This design was run with a modified .lib file in place of the original IHP SG13G2 PDK's. Gate delays, capacitances and power were changed (see the excerpt below), so these are not the results of the original IHP SG13G2. The PDK's .lef, .gds and wire RC files are unchanged.

$ cat src/rtl/param_fifo.sv
// Parameterised synchronous FIFO with occupancy FSM, threshold flags and error reporting.
// Define PARAM_FIFO_STICKY_ERR_EN to hold overflow/underflow high until reset instead of pulsing them.
module param_fifo #(
  parameter int DATA_WIDTH = 8,
  parameter int ADDR_WIDTH = 4,
  parameter int AF_THRESH  = (1 << ADDR_WIDTH) - 1,
  parameter int AE_THRESH  = 1
) (
  input  logic                  clk,
  input  logic                  reset,
  input  logic                  write,
  input  logic [DATA_WIDTH-1:0] wdata,
  input  logic                  read,
  output logic [DATA_WIDTH-1:0] rdata,
  output logic                  rd_valid,
  output logic                  empty,
  output logic                  full,
  output logic                  almost_full,
  output logic                  almost_empty,
  output logic [ADDR_WIDTH:0]   count,
  output logic                  overflow,
  output logic                  underflow
);

  localparam int DEPTH = 1 << ADDR_WIDTH;
  localparam logic [ADDR_WIDTH:0] CNT_ONE  = (ADDR_WIDTH+1)'(1);
  localparam logic [ADDR_WIDTH:0] CNT_TOP  = (ADDR_WIDTH+1)'(DEPTH - 1);
  localparam logic [ADDR_WIDTH:0] AF_LEVEL = (ADDR_WIDTH+1)'(AF_THRESH);
  localparam logic [ADDR_WIDTH:0] AE_LEVEL = (ADDR_WIDTH+1)'(AE_THRESH);

  typedef enum logic [1:0] {S_EMPTY, S_PARTIAL, S_FULL} state_t;

  state_t                state_q, state_d;
  logic [ADDR_WIDTH-1:0] wr_ptr_q, wr_ptr_d;
  logic [ADDR_WIDTH-1:0] rd_ptr_q, rd_ptr_d;
  logic [ADDR_WIDTH:0]   count_q, count_d;
  logic [DATA_WIDTH-1:0] rdata_q, rdata_d;
  logic                  rd_valid_q, rd_valid_d;
  logic                  overflow_q, overflow_d;
  logic                  underflow_q, underflow_d;
  logic [DATA_WIDTH-1:0] mem_q [DEPTH];

  logic is_empty, is_full;
  logic wr_accept, rd_accept;
  logic ovf_evt, unf_evt;

  assign is_empty = (state_q == S_EMPTY);
  assign is_full  = (state_q == S_FULL);

  // A write while full is still taken when a same-cycle read frees a slot;
  // a read while empty is never served from the incoming write.
  always_comb begin
    rd_accept = read && !is_empty;
    wr_accept = write && (!is_full || rd_accept);
    ovf_evt   = write && is_full && !read;
    unf_evt   = read && is_empty && !write;
  end

  always_comb begin
    wr_ptr_d    = wr_ptr_q;
    rd_ptr_d    = rd_ptr_q;
    count_d     = count_q;
    rdata_d     = rdata_q;
    rd_valid_d  = rd_accept;
    if (wr_accept) wr_ptr_d = wr_ptr_q + 1'b1;
    if (rd_accept) begin
      rd_ptr_d = rd_ptr_q + 1'b1;
      rdata_d  = mem_q[rd_ptr_q];
    end
    if (wr_accept && !rd_accept)      count_d = count_q + 1'b1;
    else if (rd_accept && !wr_accept) count_d = count_q - 1'b1;
`ifdef PARAM_FIFO_STICKY_ERR_EN
    overflow_d  = overflow_q | ovf_evt;
    underflow_d = underflow_q | unf_evt;
`else
    overflow_d  = ovf_evt;
    underflow_d = unf_evt;
`endif
  end

  always_comb begin
    state_d = state_q;
    unique case (state_q)
      S_EMPTY:   if (wr_accept) state_d = S_PARTIAL;
      S_PARTIAL: begin
        if (wr_accept && !rd_accept && count_q == CNT_TOP)      state_d = S_FULL;
        else if (rd_accept && !wr_accept && count_q == CNT_ONE) state_d = S_EMPTY;
      end
      S_FULL:    if (rd_accept && !wr_accept) state_d = S_PARTIAL;
      default:   state_d = S_EMPTY;
    endcase
  end

  always_ff @(posedge clk) begin
    if (reset) begin
      state_q     <= S_EMPTY;
      wr_ptr_q    <= '0;
      rd_ptr_q    <= '0;
      count_q     <= '0;
      rdata_q     <= '0;
      rd_valid_q  <= 1'b0;
      overflow_q  <= 1'b0;
      underflow_q <= 1'b0;
    end else begin
      state_q     <= state_d;
      wr_ptr_q    <= wr_ptr_d;
      rd_ptr_q    <= rd_ptr_d;
      count_q     <= count_d;
      rdata_q     <= rdata_d;
      rd_valid_q  <= rd_valid_d;
      overflow_q  <= overflow_d;
      underflow_q <= underflow_d;
    end
  end

  // Storage has no reset; contents are unreachable once the pointers clear.
  always_ff @(posedge clk) begin
    if (!reset && wr_accept) mem_q[wr_ptr_q] <= wdata;
  end

  assign rdata        = rdata_q;
  assign rd_valid     = rd_valid_q;
  assign empty        = is_empty;
  assign full         = is_full;
  assign count        = count_q;
  assign almost_full  = (count_q >= AF_LEVEL);
  assign almost_empty = (count_q <= AE_LEVEL);
  assign overflow     = overflow_q;
  assign underflow    = underflow_q;

endmodule

$ cat config.mk
export PLATFORM = ihp-sg13g2
export DESIGN_NAME = param_fifo
export DESIGN_NICKNAME = d
export VERILOG_FILES = /design/src/rtl/param_fifo.sv
export SDC_FILE = /design/constraint.sdc
export NUM_CORES = 1
export LEC_CHECK = 0
export BUFFER_PORTS_ARGS = -buffer_cell sg13g2_buf_4
export CELL_PAD_IN_SITES_DETAIL_PLACEMENT = 1
export CELL_PAD_IN_SITES_GLOBAL_PLACEMENT = 1
export CORE_MARGIN = 20
export CORE_UTILIZATION = 50
export CTS_CLUSTER_DIAMETER = 50
export DETAILED_ROUTE_END_ITERATION = 10
export LIB_FILES = /design/modified/sg13g2_stdcell_typ_1p20V_25C.lib
export PLACE_DENSITY = 0.79
export SKIP_CTS_REPAIR_TIMING = 1
export SLEW_MARGIN = 20
export SYNTH_ARGS = -nofsm -noshare
export SYNTH_HDL_FRONTEND = slang
export SYNTH_SLANG_ARGS = --single-unit
$ cat constraint.sdc
create_clock -name clk -period 1.3 [get_ports clk]
set_input_delay 0.065 -clock clk [delete_from_list [all_inputs] [get_ports clk]]
set_output_delay 0.065 -clock clk [all_outputs]
set_load 0.05 [all_outputs]
$ cat ihp-sg13g2_excerpts/config.mk
# From ihp-sg13g2/config.mk (excerpt)
# The design's config.mk overrides what is set with ?=.
export DONT_USE_CELLS += \
sg13g2_lgcp_1 \
sg13g2_sighold \
sg13g2_slgcp_1 \
sg13g2_dfrbp_2
export CORE_MARGIN ?= 17.5
export PLACE_DENSITY ?= 0.65
export MIN_ROUTING_LAYER    ?= Metal2
export MAX_ROUTING_LAYER    ?= Metal5
$ cat ihp-sg13g2_excerpts/tech.lef
# From ihp-sg13g2/lef/sg13g2_tech.lef (excerpt)
LAYER Metal1
  TYPE ROUTING ;
  DIRECTION HORIZONTAL ;
  PITCH 0.42 ;
  WIDTH 0.16 ;
END Metal1
LAYER Metal2
  TYPE ROUTING ;
  DIRECTION VERTICAL ;
  PITCH 0.48 ;
  WIDTH 0.20 ;
END Metal2
LAYER Metal3
  TYPE ROUTING ;
  DIRECTION HORIZONTAL ;
  PITCH 0.42 ;
  WIDTH 0.20 ;
END Metal3
LAYER Metal4
  TYPE ROUTING ;
  DIRECTION VERTICAL ;
  PITCH 0.48 ;
  WIDTH 0.20 ;
END Metal4
LAYER Metal5
  TYPE ROUTING ;
  DIRECTION HORIZONTAL ;
  PITCH 0.42 ;
  WIDTH 0.20 ;
END Metal5
# From ihp-sg13g2/lef/sg13g2_stdcell.lef (excerpt)
SITE CoreSite
  CLASS CORE ;
  SIZE 0.48 BY 3.78 ;
END CoreSite
$ cat ihp-sg13g2_excerpts/setRC.tcl
# From ihp-sg13g2/setRC.tcl (excerpt)
# kohm/um and pF/um, for estimates until the routed wires are extracted.
set_layer_rc -layer Metal2 -resistance 2.53519E-03 -capacitance 1.69121E-04
set_layer_rc -layer Metal3 -resistance 1.54329E-03 -capacitance 1.82832E-04
set_layer_rc -layer Metal4 -resistance 6.31424E-04 -capacitance 1.66454E-04
set_layer_rc -layer Metal5 -resistance 6.84051E-04 -capacitance 8.57431E-05
set_wire_rc -signal -resistance 2.07259E-03 -capacitance 1.73072E-04
set_wire_rc -clock -resistance 2.48603E-03 -capacitance 1.44812E-04
$ cat ihp-sg13g2_excerpts/modified/cells.lib
/* Modified .lib (not the original IHP SG13G2 values) */
/* Excerpt of the modified library that the flow read. It holds, for a selection of cell families,
   the type with the most instances after synthesis (run 1). It also covers part of the worst setup
   path after layout (run 1). Some of that path's arcs have their delay table, with only the index
   points near the path's slews and loads. Where several tables fit an arc's edges, the slowest sets
   its delay; tables that set no delay on this path are left out. Further tables are examples, with
   their first few index points only. Everything else is left out. */
/* /design/modified/sg13g2_stdcell_typ_1p20V_25C.lib (modified) */
library (sg13g2_stdcell_typ_1p20V_25C) {
  delay_model : table_lookup;
  capacitive_load_unit (1,pf);
  leakage_power_unit : "1pW";
  time_unit : "1ns";
  voltage_unit : "1V";
  nom_voltage : 1.2;
  power_lut_template (POWER_7x7ds1) {
    variable_1 : input_transition_time;
    variable_2 : total_output_net_capacitance;
  }
  lu_table_template (TIMING_DELAY_7x7ds1) {
    variable_1 : input_net_transition;
    variable_2 : total_output_net_capacitance;
  }
  power_lut_template (passive_POWER_7x1ds1) {
    variable_1 : input_transition_time;
  }
  cell (sg13g2_a21oi_1) {
    area : 9.072;
    cell_leakage_power : 114.477;
    pin (Y) {
      direction : "output";
      function : "!((A1*A2)+B1)";
      timing () {
        related_pin : "A1";
        timing_sense : negative_unate;
        timing_type : combinational;
        cell_fall (TIMING_DELAY_7x7ds1) {
          index_1 ("0.0186, 0.0966, 0.174");
          index_2 ("0.001, 0.0234");
          values ( \
            "0.0248769, 0.0845945", \
            "0.0432385, 0.111061", \
            "0.0547258, 0.134339" \
          );
        }
      }
    }
    pin (A1) {
      direction : "input";
      capacitance : 0.00340573;
      rise_capacitance : 0.00337409;
      fall_capacitance : 0.00343737;
    }
    pin (A2) {
      direction : "input";
      capacitance : 0.00344592;
      rise_capacitance : 0.00349828;
      fall_capacitance : 0.00339357;
    }
    pin (B1) {
      direction : "input";
      capacitance : 0.00325247;
      rise_capacitance : 0.00333214;
      fall_capacitance : 0.0031728;
    }
  }
  cell (sg13g2_and2_1) {
    area : 9.072;
    cell_leakage_power : 81.1899;
    pin (X) {
      direction : "output";
      function : "(A*B)";
      timing () {
        related_pin : "A";
        timing_sense : positive_unate;
        timing_type : combinational;
        cell_rise (TIMING_DELAY_7x7ds1) {
          index_1 ("0.0186, 0.0966, 0.174");
          index_2 ("0.001, 0.0234");
          values ( \
            "0.0749162, 0.152643", \
            "0.111291, 0.190117", \
            "0.13516, 0.21492" \
          );
        }
      }
    }
    pin (A) {
      direction : "input";
      capacitance : 0.0032799;
      rise_capacitance : 0.00328224;
      fall_capacitance : 0.00327755;
    }
    pin (B) {
      direction : "input";
      capacitance : 0.00327159;
      rise_capacitance : 0.00334045;
      fall_capacitance : 0.00320273;
    }
  }
  cell (sg13g2_buf_1) {
    area : 7.2576;
    cell_leakage_power : 89.3568;
    pin (X) {
      direction : "output";
      function : "A";
      internal_power () {
        related_pin : "A";
        rise_power (POWER_7x7ds1) {
          index_1 ("0.0186, 0.0966");
          index_2 ("0.001, 0.0234");
          values ( \
            "0.00988595, 0.0105952", \
            "0.00941648, 0.00999786" \
          );
        }
      }
    }
    pin (A) {
      direction : "input";
      capacitance : 0.00296504;
      rise_capacitance : 0.00300348;
      fall_capacitance : 0.00292661;
    }
  }
  cell (sg13g2_buf_8) {
    area : 23.5872;
    pin (X) {
      direction : "output";
      function : "A";
      timing () {
        related_pin : "A";
        timing_sense : positive_unate;
        timing_type : combinational;
        cell_rise (TIMING_DELAY_7x7ds1) {
          index_1 ("0.0186, 0.0966, 0.174");
          index_2 ("0.001, 0.1872, 0.312");
          values ( \
            "0.054753, 0.126137, 0.169126", \
            "0.0918049, 0.164341, 0.207185", \
            "0.11591, 0.190371, 0.233122" \
          );
        }
      }
    }
    pin (A) {
      direction : "input";
      capacitance : 0.0112212;
      rise_capacitance : 0.0114086;
      fall_capacitance : 0.0110338;
    }
  }
  cell (sg13g2_dfrbpq_1) {
    area : 48.9888;
    cell_leakage_power : 347.151;
    pin (Q) {
      direction : "output";
      function : "IQ";
    }
    pin (CLK) {
      direction : "input";
      capacitance : 0.00426531;
      rise_capacitance : 0.0045728;
      fall_capacitance : 0.00390656;
      internal_power () {
        rise_power (passive_POWER_7x1ds1) {
          index_1 ("0.0186, 0.0966, 0.174");
          values ( \
            "0.0164597, 0.0158841, 0.0159235" \
          );
        }
      }
    }
    pin (D) {
      direction : "input";
      capacitance : 0.00218621;
      rise_capacitance : 0.00217068;
      fall_capacitance : 0.00220177;
    }
    pin (RESET_B) {
      direction : "input";
      capacitance : 0.00783346;
      rise_capacitance : 0.00784875;
      fall_capacitance : 0.00782071;
    }
    ff (IQ,IQN) {
      clear : "RESET_B'";
      clocked_on : "CLK";
      next_state : "D";
    }
  }
  cell (sg13g2_dfrbpq_2) {
    area : 50.8032;
    pin (Q) {
      direction : "output";
      function : "IQ";
      timing () {
        related_pin : "CLK";
        timing_sense : non_unate;
        timing_type : rising_edge;
        cell_rise (TIMING_DELAY_7x7ds1) {
          index_1 ("0.0186, 0.0966");
          index_2 ("0.001, 0.0468");
          values ( \
            "0.189251, 0.270347", \
            "0.231682, 0.312767" \
          );
        }
      }
    }
    pin (CLK) {
      direction : "input";
      capacitance : 0.00427975;
      rise_capacitance : 0.00458777;
      fall_capacitance : 0.00392039;
    }
    pin (D) {
      direction : "input";
      capacitance : 0.00219185;
      rise_capacitance : 0.00217653;
      fall_capacitance : 0.00220719;
    }
    pin (RESET_B) {
      direction : "input";
      capacitance : 0.00790131;
      rise_capacitance : 0.00791726;
      fall_capacitance : 0.00788802;
    }
    ff (IQ,IQN) {
      clear : "RESET_B'";
      clocked_on : "CLK";
      next_state : "D";
    }
  }
  cell (sg13g2_inv_1) {
    area : 5.4432;
    cell_leakage_power : 66.1534;
    pin (Y) {
      direction : "output";
      function : "!(A)";
      timing () {
        related_pin : "A";
        timing_sense : negative_unate;
        timing_type : combinational;
        cell_rise (TIMING_DELAY_7x7ds1) {
          index_1 ("0.0186, 0.0966, 0.174");
          index_2 ("0.001, 0.0234");
          values ( \
            "0.0183026, 0.0755582", \
            "0.0354517, 0.113367", \
            "0.0440188, 0.143317" \
          );
        }
      }
    }
    pin (A) {
      direction : "input";
      capacitance : 0.00410045;
      rise_capacitance : 0.00417446;
      fall_capacitance : 0.00402647;
    }
  }
  cell (sg13g2_mux2_1) {
    area : 18.144;
    cell_leakage_power : 137.95;
    pin (X) {
      direction : "output";
      function : "(!S*A0)+(S*A1)";
      internal_power () {
        related_pin : "S";
        rise_power (POWER_7x7ds1) {
          index_1 ("0.0186, 0.0966, 0.174");
          index_2 ("0.001, 0.0234");
          values ( \
            "0.0142505, 0.0148481", \
            "0.0141071, 0.0146744", \
            "0.0140581, 0.0145142" \
          );
        }
      }
    }
    pin (A0) {
      direction : "input";
      capacitance : 0.00428205;
      rise_capacitance : 0.00434744;
      fall_capacitance : 0.00421664;
    }
    pin (A1) {
      direction : "input";
      capacitance : 0.0044423;
      rise_capacitance : 0.00450743;
      fall_capacitance : 0.00437717;
    }
    pin (S) {
      direction : "input";
      capacitance : 0.00777748;
      rise_capacitance : 0.00784875;
      fall_capacitance : 0.00770621;
    }
  }
  cell (sg13g2_mux4_1) {
    area : 38.1024;
    pin (X) {
      direction : "output";
      function : "(A0*(!S0*!S1))+(A1*(S0*!S1))+(A2*(!S0*S1))+(A3*(S0*S1))";
      timing () {
        related_pin : "S0";
        timing_sense : negative_unate;
        timing_type : combinational;
        when : "(A2 * !A3 * S1)";
        cell_fall (TIMING_DELAY_7x7ds1) {
          index_1 ("0.0186, 0.0966");
          index_2 ("0.001, 0.0234");
          values ( \
            "0.222112, 0.314388", \
            "0.267248, 0.359363" \
          );
        }
      }
    }
    pin (A0) {
      direction : "input";
      capacitance : 0.0042849;
      rise_capacitance : 0.00435186;
      fall_capacitance : 0.00421794;
    }
    pin (A1) {
      direction : "input";
      capacitance : 0.00425;
      rise_capacitance : 0.00431285;
      fall_capacitance : 0.00418717;
    }
    pin (A2) {
      direction : "input";
      capacitance : 0.00428282;
      rise_capacitance : 0.00434711;
      fall_capacitance : 0.00421852;
    }
    pin (A3) {
      direction : "input";
      capacitance : 0.00437793;
      rise_capacitance : 0.00444042;
      fall_capacitance : 0.00431542;
    }
    pin (S0) {
      direction : "input";
      capacitance : 0.0127031;
      rise_capacitance : 0.0151392;
      fall_capacitance : 0.010267;
    }
    pin (S1) {
      direction : "input";
      capacitance : 0.0077278;
      rise_capacitance : 0.00781288;
      fall_capacitance : 0.00764271;
    }
  }
  cell (sg13g2_nand2_1) {
    area : 7.2576;
    cell_leakage_power : 54.4346;
    pin (Y) {
      direction : "output";
      function : "!(A*B)";
      timing () {
        related_pin : "B";
        timing_sense : negative_unate;
        timing_type : combinational;
        cell_rise (TIMING_DELAY_7x7ds1) {
          index_1 ("0.0186, 0.0966");
          index_2 ("0.001, 0.0234");
          values ( \
            "0.0272735, 0.0929441", \
            "0.0538037, 0.137477" \
          );
        }
      }
    }
    pin (A) {
      direction : "input";
      capacitance : 0.00444433;
      rise_capacitance : 0.00450857;
      fall_capacitance : 0.0043801;
    }
    pin (B) {
      direction : "input";
      capacitance : 0.0045863;
      rise_capacitance : 0.00476789;
      fall_capacitance : 0.00440471;
    }
  }
  cell (sg13g2_nor2_1) {
    area : 7.2576;
    cell_leakage_power : 87.0697;
    pin (Y) {
      direction : "output";
      function : "!(A+B)";
      timing () {
        related_pin : "A";
        timing_sense : negative_unate;
        timing_type : combinational;
        cell_rise (TIMING_DELAY_7x7ds1) {
          index_1 ("0.0186, 0.0966, 0.174");
          index_2 ("0.001, 0.0234");
          values ( \
            "0.0385921, 0.159084", \
            "0.0603618, 0.187717", \
            "0.0721906, 0.2127" \
          );
        }
      }
    }
    pin (A) {
      direction : "input";
      capacitance : 0.00322312;
      rise_capacitance : 0.00319291;
      fall_capacitance : 0.00325333;
    }
    pin (B) {
      direction : "input";
      capacitance : 0.0030942;
      rise_capacitance : 0.00317234;
      fall_capacitance : 0.00301606;
    }
  }
  cell (sg13g2_o21ai_1) {
    area : 9.072;
    cell_leakage_power : 125.374;
    pin (Y) {
      direction : "output";
      function : "!((A1+A2)*B1)";
      timing () {
        related_pin : "A1";
        timing_sense : negative_unate;
        timing_type : combinational;
        cell_rise (TIMING_DELAY_7x7ds1) {
          index_1 ("0.0186, 0.0966, 0.174");
          index_2 ("0.001, 0.0234");
          values ( \
            "0.0655047, 0.219154", \
            "0.0934413, 0.250911", \
            "0.111606, 0.27809" \
          );
        }
      }
    }
    pin (A1) {
      direction : "input";
      capacitance : 0.00350641;
      rise_capacitance : 0.00360275;
      fall_capacitance : 0.00341008;
    }
    pin (A2) {
      direction : "input";
      capacitance : 0.00347422;
      rise_capacitance : 0.00366864;
      fall_capacitance : 0.00327981;
    }
    pin (B1) {
      direction : "input";
      capacitance : 0.00333802;
      rise_capacitance : 0.0034316;
      fall_capacitance : 0.00324443;
    }
  }
  cell (sg13g2_or4_1) {
    area : 14.5152;
    cell_leakage_power : 110.457;
    pin (X) {
      direction : "output";
      function : "(A+B+C+D)";
      timing () {
        related_pin : "A";
        timing_sense : positive_unate;
        timing_type : combinational;
        cell_rise (TIMING_DELAY_7x7ds1) {
          index_1 ("0.0186, 0.0966, 0.174");
          index_2 ("0.001, 0.0234, 0.039");
          values ( \
            "0.05404, 0.109753, 0.145101", \
            "0.088504, 0.144094, 0.179454", \
            "0.112319, 0.168898, 0.204129" \
          );
        }
      }
    }
    pin (A) {
      direction : "input";
      capacitance : 0.00310542;
      rise_capacitance : 0.00312122;
      fall_capacitance : 0.00308962;
    }
    pin (B) {
      direction : "input";
      capacitance : 0.00299658;
      rise_capacitance : 0.0030387;
      fall_capacitance : 0.00295447;
    }
    pin (C) {
      direction : "input";
      capacitance : 0.00295727;
      rise_capacitance : 0.00301844;
      fall_capacitance : 0.0028961;
    }
    pin (D) {
      direction : "input";
      capacitance : 0.00285875;
      rise_capacitance : 0.00298388;
      fall_capacitance : 0.00273361;
    }
  }
  cell (sg13g2_tiehi) {
    area : 7.2576;
    cell_leakage_power : 32.517;
    pin (L_HI) {
      direction : "output";
      function : "1";
    }
  }
  cell (sg13g2_xnor2_1) {
    area : 14.5152;
    cell_leakage_power : 112.965;
    pin (Y) {
      direction : "output";
      function : "!(A^B)";
      timing () {
        related_pin : "A";
        timing_sense : non_unate;
        timing_type : combinational;
        cell_rise (TIMING_DELAY_7x7ds1) {
          index_1 ("0.0186, 0.0966, 0.174");
          index_2 ("0.001, 0.0234");
          values ( \
            "0.0369893, 0.126762", \
            "0.0557177, 0.148636", \
            "0.0673521, 0.16753" \
          );
        }
      }
    }
    pin (A) {
      direction : "input";
      capacitance : 0.00803916;
      rise_capacitance : 0.00808662;
      fall_capacitance : 0.0079917;
    }
    pin (B) {
      direction : "input";
      capacitance : 0.00727628;
      rise_capacitance : 0.00730674;
      fall_capacitance : 0.00724582;
    }
  }
}
The following results are with the modified .lib, not the original.
### Use of the excerpt's cells after synthesis (run 1)

Cells by type
* dfrbpq_1: count 154, area 7544.3 sq um
* mux2_1: count 137, area 2485.7 sq um
* mux4_1: count 39, area 1486.0 sq um
* buf_1: count 19, area 137.9 sq um
* nand2_1: count 18, area 130.6 sq um
* nor2_1: count 17, area 123.4 sq um
* buf_8: count 13, area 306.6 sq um
* a21oi_1: count 10, area 90.7 sq um
* inv_1: count 7, area 38.1 sq um
* xnor2_1: count 5, area 72.6 sq um
* o21ai_1: count 5, area 45.4 sq um
* or4_1: count 3, area 43.5 sq um
* and2_1: count 3, area 27.2 sq um
* tiehi: count 1, area 7.3 sq um
* other types (24): count 83, area 992.4 sq um
* all cells: count 514, area 13531.7 sq um

### Slew, load and delay along the final worst setup path (run 1)

With extracted wires. A load is pins plus wire; the timer also models wire resistance, so a delay can differ from the table's value at that load.

* kind: register -> register
* clock arrival at the launching flip-flop: 0.4046 ns

Arc by arc
* dfrbpq_2: arc CLK->Q, transitions rise->rise, wire delay to the input 0.0000 ns, input transition 0.0297 ns, fanout 2, output load 0.0242 pF, arc delay 0.2364 ns
* buf_8: arc A->X, transitions rise->rise, wire delay to the input 0.0002 ns, input transition 0.0687 ns, fanout 3, output load 0.0539 pF, arc delay 0.0987 ns
* buf_8: arc A->X, transitions rise->rise, wire delay to the input 0.0009 ns, input transition 0.0396 ns, fanout 8, output load 0.1499 pF, arc delay 0.1170 ns
* mux4_1: arc S0->X, transitions rise->fall, wire delay to the input 0.0027 ns, input transition 0.0861 ns, fanout 1, output load 0.0109 pF, arc delay 0.3016 ns
* mux4_1: arc A3->X, transitions fall->fall, wire delay to the input 0.0002 ns, input transition 0.0698 ns, fanout 1, output load 0.0096 pF, arc delay 0.2540 ns
* nand2_1: arc B->Y, transitions fall->rise, wire delay to the input 0.0001 ns, input transition 0.0688 ns, fanout 1, output load 0.0060 pF, arc delay 0.0614 ns
* a21oi_1: arc A1->Y, transitions rise->fall, wire delay to the input 0.0001 ns, input transition 0.0497 ns, fanout 1, output load 0.0035 pF, arc delay 0.0392 ns

* arrival time: 1.5172 ns
* data required time: 1.5737 ns
* path slack: 0.0565 ns

The following results are with the modified .lib, not the original.
==> flow_summary.yaml, run 1 <==
run_status:
  status: "complete, but fails checks"
  violations: "max-fanout violations"
pwr:
  p_leak_nw: 383
  power_per_cell_area_nw_per_um2: 1170
  p_total_mw: 20.1
  ir_drop_v: 0.0123
final_layout:
  antennaDiodeCount: 0
  fin_nets: 793
  multi_input_area_sq_um: 5220
  drive_gt1_frac: 0.186
  synthToLayoutAreaGrowth_pct: 26.1
  fillerInstances: 1419
  regArea_sq_um: 7560
timing:
  finalCritPeriodShare: 0.957
  slew_violations: 0
  rsz0062_at_grt: "yes"
  hold_viol: 0
  tns_ns: 0
  worst_pin_slew_ns: 0.255
  period_minus_slack_ns: 1.24
  finalSetupViolCount: 0
  drv_fanout: 1
  max-slew-margin-rel: 0.898
  fmax_mhz: 804
  fin_skew_ns: 0.00819
die:
  initial_core_util: 0.519
  dieArea_sq_um: 41800
  tap_cells: 0
  ios: 32
  dieHeight_um: 205
  rows: 42
  core_area_sq_um: 26100
  die_w_um: 205
synth:
  ys_seq_area_frac: 0.558
  synth_top_flop_cell: "dfrbpq_1"
  synthCells: 514
  ys_top_cells_by_area: "dfrbpq_1, mux2_1, mux4_1"
  yosysWarnings: 1
  synth_common_cells: "dfrbpq_1, mux2_1, mux4_1"
  synth_top_cell_area_share: 0.558
  yosysTopAreaCell: "dfrbpq_1"
  syn-cell-area_sq_um: 13500
  post-synth-top-count-cell: "dfrbpq_1"
  syn_avg_cell_area_sq_um: 26.3
  synth_seq_cells: 154
  yosysUniqueCellTypes: 38
route:
  post-route-drc-count: 0
  ant_nets: 0
  routedWlPerCell_um: 33.9
  route.metal4.wl_um: 183
  dr_wl_metal3_um: 11300
  drt_wl_total_um: 26600
  drtPass1Iterations: 6
  via_count: 4746
  wl_metal2_um: 15100
  drt_iter0_drc: 226
  viasPerCell: 6.05
critical_path:
  slowest_delay_ns: 0.30
  r2r_setup_slack_ns: 0.06
  critPathKind: "reg2reg"
  cp-end-kind: "flop"
  worstPathMaxFanout: 8
  cp_cell_sequence: "buf_8 -> buf_8 -> mux4_1 -> mux4_1 -> nand2_1 -> a21oi_1"
  cpMaxStageDelayCell: "mux4_1"
  r2r-end: "rdata[4]"
  critPathRequiredTime_ns: 1.57
  reg2reg_depth: 6
  worstSetupStartpointType: "flop"
  crit-reg2reg-launch: "rd_ptr_q[1]"
  worstPathArrival_ns: 1.52
clocking:
  cts_num_sinks: 154
  numCtsBuffers: 49
  root_buffer: "buf_8"
  htreeDepth: 5
  cts_tree: "built"
  clk_latency_ns: 0.41
  cts_buffer_depth: 3
  cts.clk_slew.worst_paths_ns: 0.03
global_route:
  grt_pass1_wl_um: 40100
  grt_pass1_vias: 5217
  overflow: 0
  grt_usage: 0.0856
  antenna_found_initial: 0
  grt_max_degree: 17
hold_path:
  min_path_type: "in2reg"
  min_to: "mem_q[1][1]"
  hold_start: "wdata[1]"
  hold_depth: 3
placed_design:
  place.port_buffers: 31
  dp_hpwl_um: 18100
  gp_congestion: 0.482
job:
  maxCapViolCount: 0
## where the power goes
part / internal, mW / switching, mW
combinational: 0.748 / 0.472
clock: 6.36 / 2.10
sequential: 10.2 / 0.171
total: 17.3 / 2.74
## metal layers
metal   up-vias  share of wire  track usage
Metal1     2411              -            -
Metal2     2287           0.57        0.222
Metal3       48           0.42        0.130
Metal4        0         0.0069            0
Metal5        -              0            0
## sequential cells by signal (all words and copies together), names as in the netlist
name and cells:
count 5, mem_q 128, overflow 1, rd_ptr_q 4
rd_valid 1, rdata 8, state_q 2, underflow 1
wr_ptr_q 4
## layout by cell type, fill, tap and decap left out, drive strengths merged
cell type	count
nand2b	4
nor2	18
and4	2
a21oi	11
tiehi	154
mux4	39
a21o	2
and2	3
nor2b	7
or4	3
nor3	14
nand4	5
or3	1
xor2	2
mux2	137
and3	2
xnor2	5
nand3b	3
nand3	3
o21ai	5
nor4	5
or2	3
dfrbpq	154
dlygate4sd3	8
buf	157
nand2	19
inv	16
a22oi	3
## final cells by class
cell class / count / share of cell area
multi-input combinational: 296 / 0.306
timing repair buffer: 116 / 0.0921
clock buffer: 49 / 0.0881
inverter: 10 / 0.00372
tie: 154 / 0.0655
sequential: 154 / 0.443
clock inverter: 6 / 0.00191
## cell families after synthesis
kind of cell           share of synthesized area
flip-flops                                 0.558
multiplexers                               0.294
XOR/XNOR                                 0.00751
other                                   0.000536
AND/OR/NAND/NOR                           0.0682
buffers and inverters                     0.0573
AO/OA/AOI/OAI                             0.0154
## critical path, delay by kind of cell (launching register included)
| family | cells | cell delay (ns) |
|---|---|---|
| multiplexers | 2 | 0.55 |
| flip-flops | 1 | 0.24 |
| buffers and inverters | 2 | 0.22 |
| AND/OR/NAND/NOR | 1 | 0.06 |
| AO/OA/AOI/OAI | 1 | 0.04 |
## through the flow
| stage | hold slack (ns) | cell area, sq um | setup WS, ns | utilization | instances |
|---|---|---|---|---|---|
| after global placement | 0.240 | 15300 | 0.0332 | 0.587 | 718 |
| final | 0.0809 | 17100 | 0.0565 | 0.655 | 785 |
| after detailed placement | 0.247 | 15300 | 0.0169 | 0.587 | 718 |
| after floorplan | 0.210 | 14600 | 0.0685 | - | 667 |
| after CTS | -0.191 | 16800 | -0.0491 | 0.646 | 773 |
| after global routing | 0.0797 | 17100 | -0.0102 | 0.655 | 785 |
## how the worst max path moves through the flow
stage / from / endpoint / depth (start not counted)
3_3_place_gp: rd_ptr_q[1] / rdata[7] / 6
2_1_floorplan: state_q[0] / mem_q[10][0] / 7
5_1_grt: wr_ptr_q[0] / mem_q[8][1] / 5
6_report: rd_ptr_q[1] / rdata[4] / 6
4_1_cts: count[1] / almost_empty / 3
3_5_place_dp: rd_ptr_q[1] / rdata[2] / 6
Power figures use the tool's default switching activity.
==> run 2: changes to the inputs <==
Settings changed: CORE_MARGIN 20 to 25.
The following results are with the modified .lib, not the original.
==> run 2 against run 1 <==
  * Global-route usage fell by 0.74 points
  * Combinational power barely moved
  * The run still ends with max-fanout violations unresolved
  * Clock power barely moved
  * Sequential cell count did not move
  * Sequential power barely moved
  * Die area rose by 10%
  * Largest cell class unchanged
  * First-iteration DRC count fell by 25%
  * Cell area rose by 0.26%
  * Power barely moved
  * Count of clock-buffer cells in the layout did not move
  * Worst setup slack got worse by 0.013 ns
==> flow_summary.yaml, run 2 (same netlist as run 1, synthesis figures left out) <==
run_status:
  status: "complete, but fails checks"
  violations: "max-fanout violations"
timing:
  period_minus_slack_ns: 1.26
  max-slew-margin-rel: 0.901
  holdWs_ns: 0.0483
  fin_skew_ns: 0.00887
  worst_pin_slew_ns: 0.249
  slew_violations: 0
  fmax_mhz: 796
  finalSetupViolCount: 0
  finalCritPeriodShare: 0.966
  hold_viol: 0
  drv_fanout: 1
  rsz0062_at_grt: "yes"
  worst_slack_ns: 0.0437
die:
  tap_cells: 0
  initial_core_util: 0.509
  ios: 32
  rows: 43
  dieArea_sq_um: 46000
  dieHeight_um: 215
  core_area_sq_um: 26600
  die_w_um: 215
route:
  post-route-drc-count: 0
  viasPerCell: 5.96
  drt_wl_total_um: 26600
  drt_iter0_drc: 169
  via_count: 4680
  drtPass1Iterations: 4
  routedWlPerCell_um: 33.9
  ant_nets: 0
placed_design:
  dp.cells: 715
  pre_cts_slack_ns: 0.0179
  gp_congestion: 0.500
  dp_hpwl_um: 18100
  place.port_buffers: 31
clocking:
  cts_buffer_depth: 3
  numCtsBuffers: 49
  clk_latency_ns: 0.41
  cts.clk_slew.worst_paths_ns: 0.03
  cts_num_sinks: 154
  htreeDepth: 5
  root_buffer: "buf_8"
  cts_tree: "built"
pwr:
  power_per_cell_area_nw_per_um2: 1170
  p_total_mw: 20.0
  ir_drop_v: 0.0125
  p_leak_nw: 404
final_layout:
  antennaDiodeCount: 0
  utilization: 0.643
  largest_register_ffs: 128
  drive_gt1_frac: 0.183
  final-instance-count-excl-fill: 785
  final_common_cell: "tiehi"
  final_cell_mix: "tiehi, dfrbpq_1, mux2_1"
  fin_nets: 793
  top_register: "mem_q"
  synthToLayoutAreaGrowth_pct: 26.4
global_route:
  antenna_found_initial: 0
  overflow: 0
  grt_usage: 0.0781
  grt_pass1_vias: 5068
  grt_max_degree: 17
  grt_pass1_wl_um: 39500
critical_path:
  slowest_delay_ns: 0.37
  cp-startpoint: "state_q[1]"
  critPathKind: "reg2reg"
  path_delay_family: "buffers and inverters"
  critPathBufInv: 2
  worstPathArrival_ns: 1.53
  cp_cell_sequence: "nand2b_2 -> inv_2 -> a21o_1 -> o21ai_1 -> a21oi_1 -> dlygate4sd3_1"
  cpMaxStageDelayCell: "dlygate4sd3_1"
  critPathRequiredTime_ns: 1.57
  cp-end-kind: "flop"
  crit-reg2reg-launch: "state_q[1]"
  worstPathMaxFanout: 5
  worstSetupStartpointType: "flop"
hold_path:
  hold_start: "read"
  min_path_type: "in2reg"
job:
  maxCapViolCount: 0
## run 2: cell types whose count changed in the layout (fill, tap and decap cells not counted), sizes merged
| cell | change |
|---|---|
| buf | -2 |
| dlygate4sd3 | +2 |
## run 2: worst paths after layout
check                     end  slack, ns  cells past startpoint
setup / recovery  wr_ptr_q[3]       0.04                      6
hold / removal       overflow       0.05                      3
setup reg to reg  wr_ptr_q[3]       0.04                      6
hold reg to reg      rdata[5]       0.32                      2
## run 2: per-stage QoR
| stage | TNS (ns) | area (sq um) |
|---|---|---|
| 6_report | 0 | 17100 |
| 5_1_grt | -0.123 | 17100 |
| 4_1_cts | -0.122 | 16800 |
| 3_5_place_dp | 0 | 15300 |
| 3_3_place_gp | 0 | 15300 |
| 2_1_floorplan | 0 | 14600 |
## run 2: final cells by class
| class | instances | area (sq um) |
|---|---|---|
| clock buffers | 49 | 1500 |
| clock inverters | 6 | 32.7 |
| fillers | 1438 | 9500 |
| inverters | 10 | 59.9 |
| multi-input cells | 296 | 5220 |
| flip-flops and latches | 154 | 7560 |
| tie cells | 154 | 1120 |
| repair buffers | 116 | 1620 |
## run 2: power by group
part | total [mW] | internal, mW | switching [mW]
Sequential | 10.4 | 10.2 | 0.171
Combinational | 1.21 | 0.749 | 0.457
Clock | 8.47 | 6.36 | 2.11
## run 2: worst min-delay path, delay by kind of cell
| kind | cells | cell delay, ns |
|---|---|---|
| and+or+nand+nor | 1 | 0.09 |
| buffers and inverters | 2 | 0.25 |
## run 2: per-layer routing
metal / GRT usage / vias to the layer above / routed length, um
Metal4: 0.00125 / 3 / 407
Metal3: 0.125 / 61 / 11600
Metal1: - / 2410 / -
Metal5: 0 / - / 18
Metal2: 0.193 / 2206 / 14500
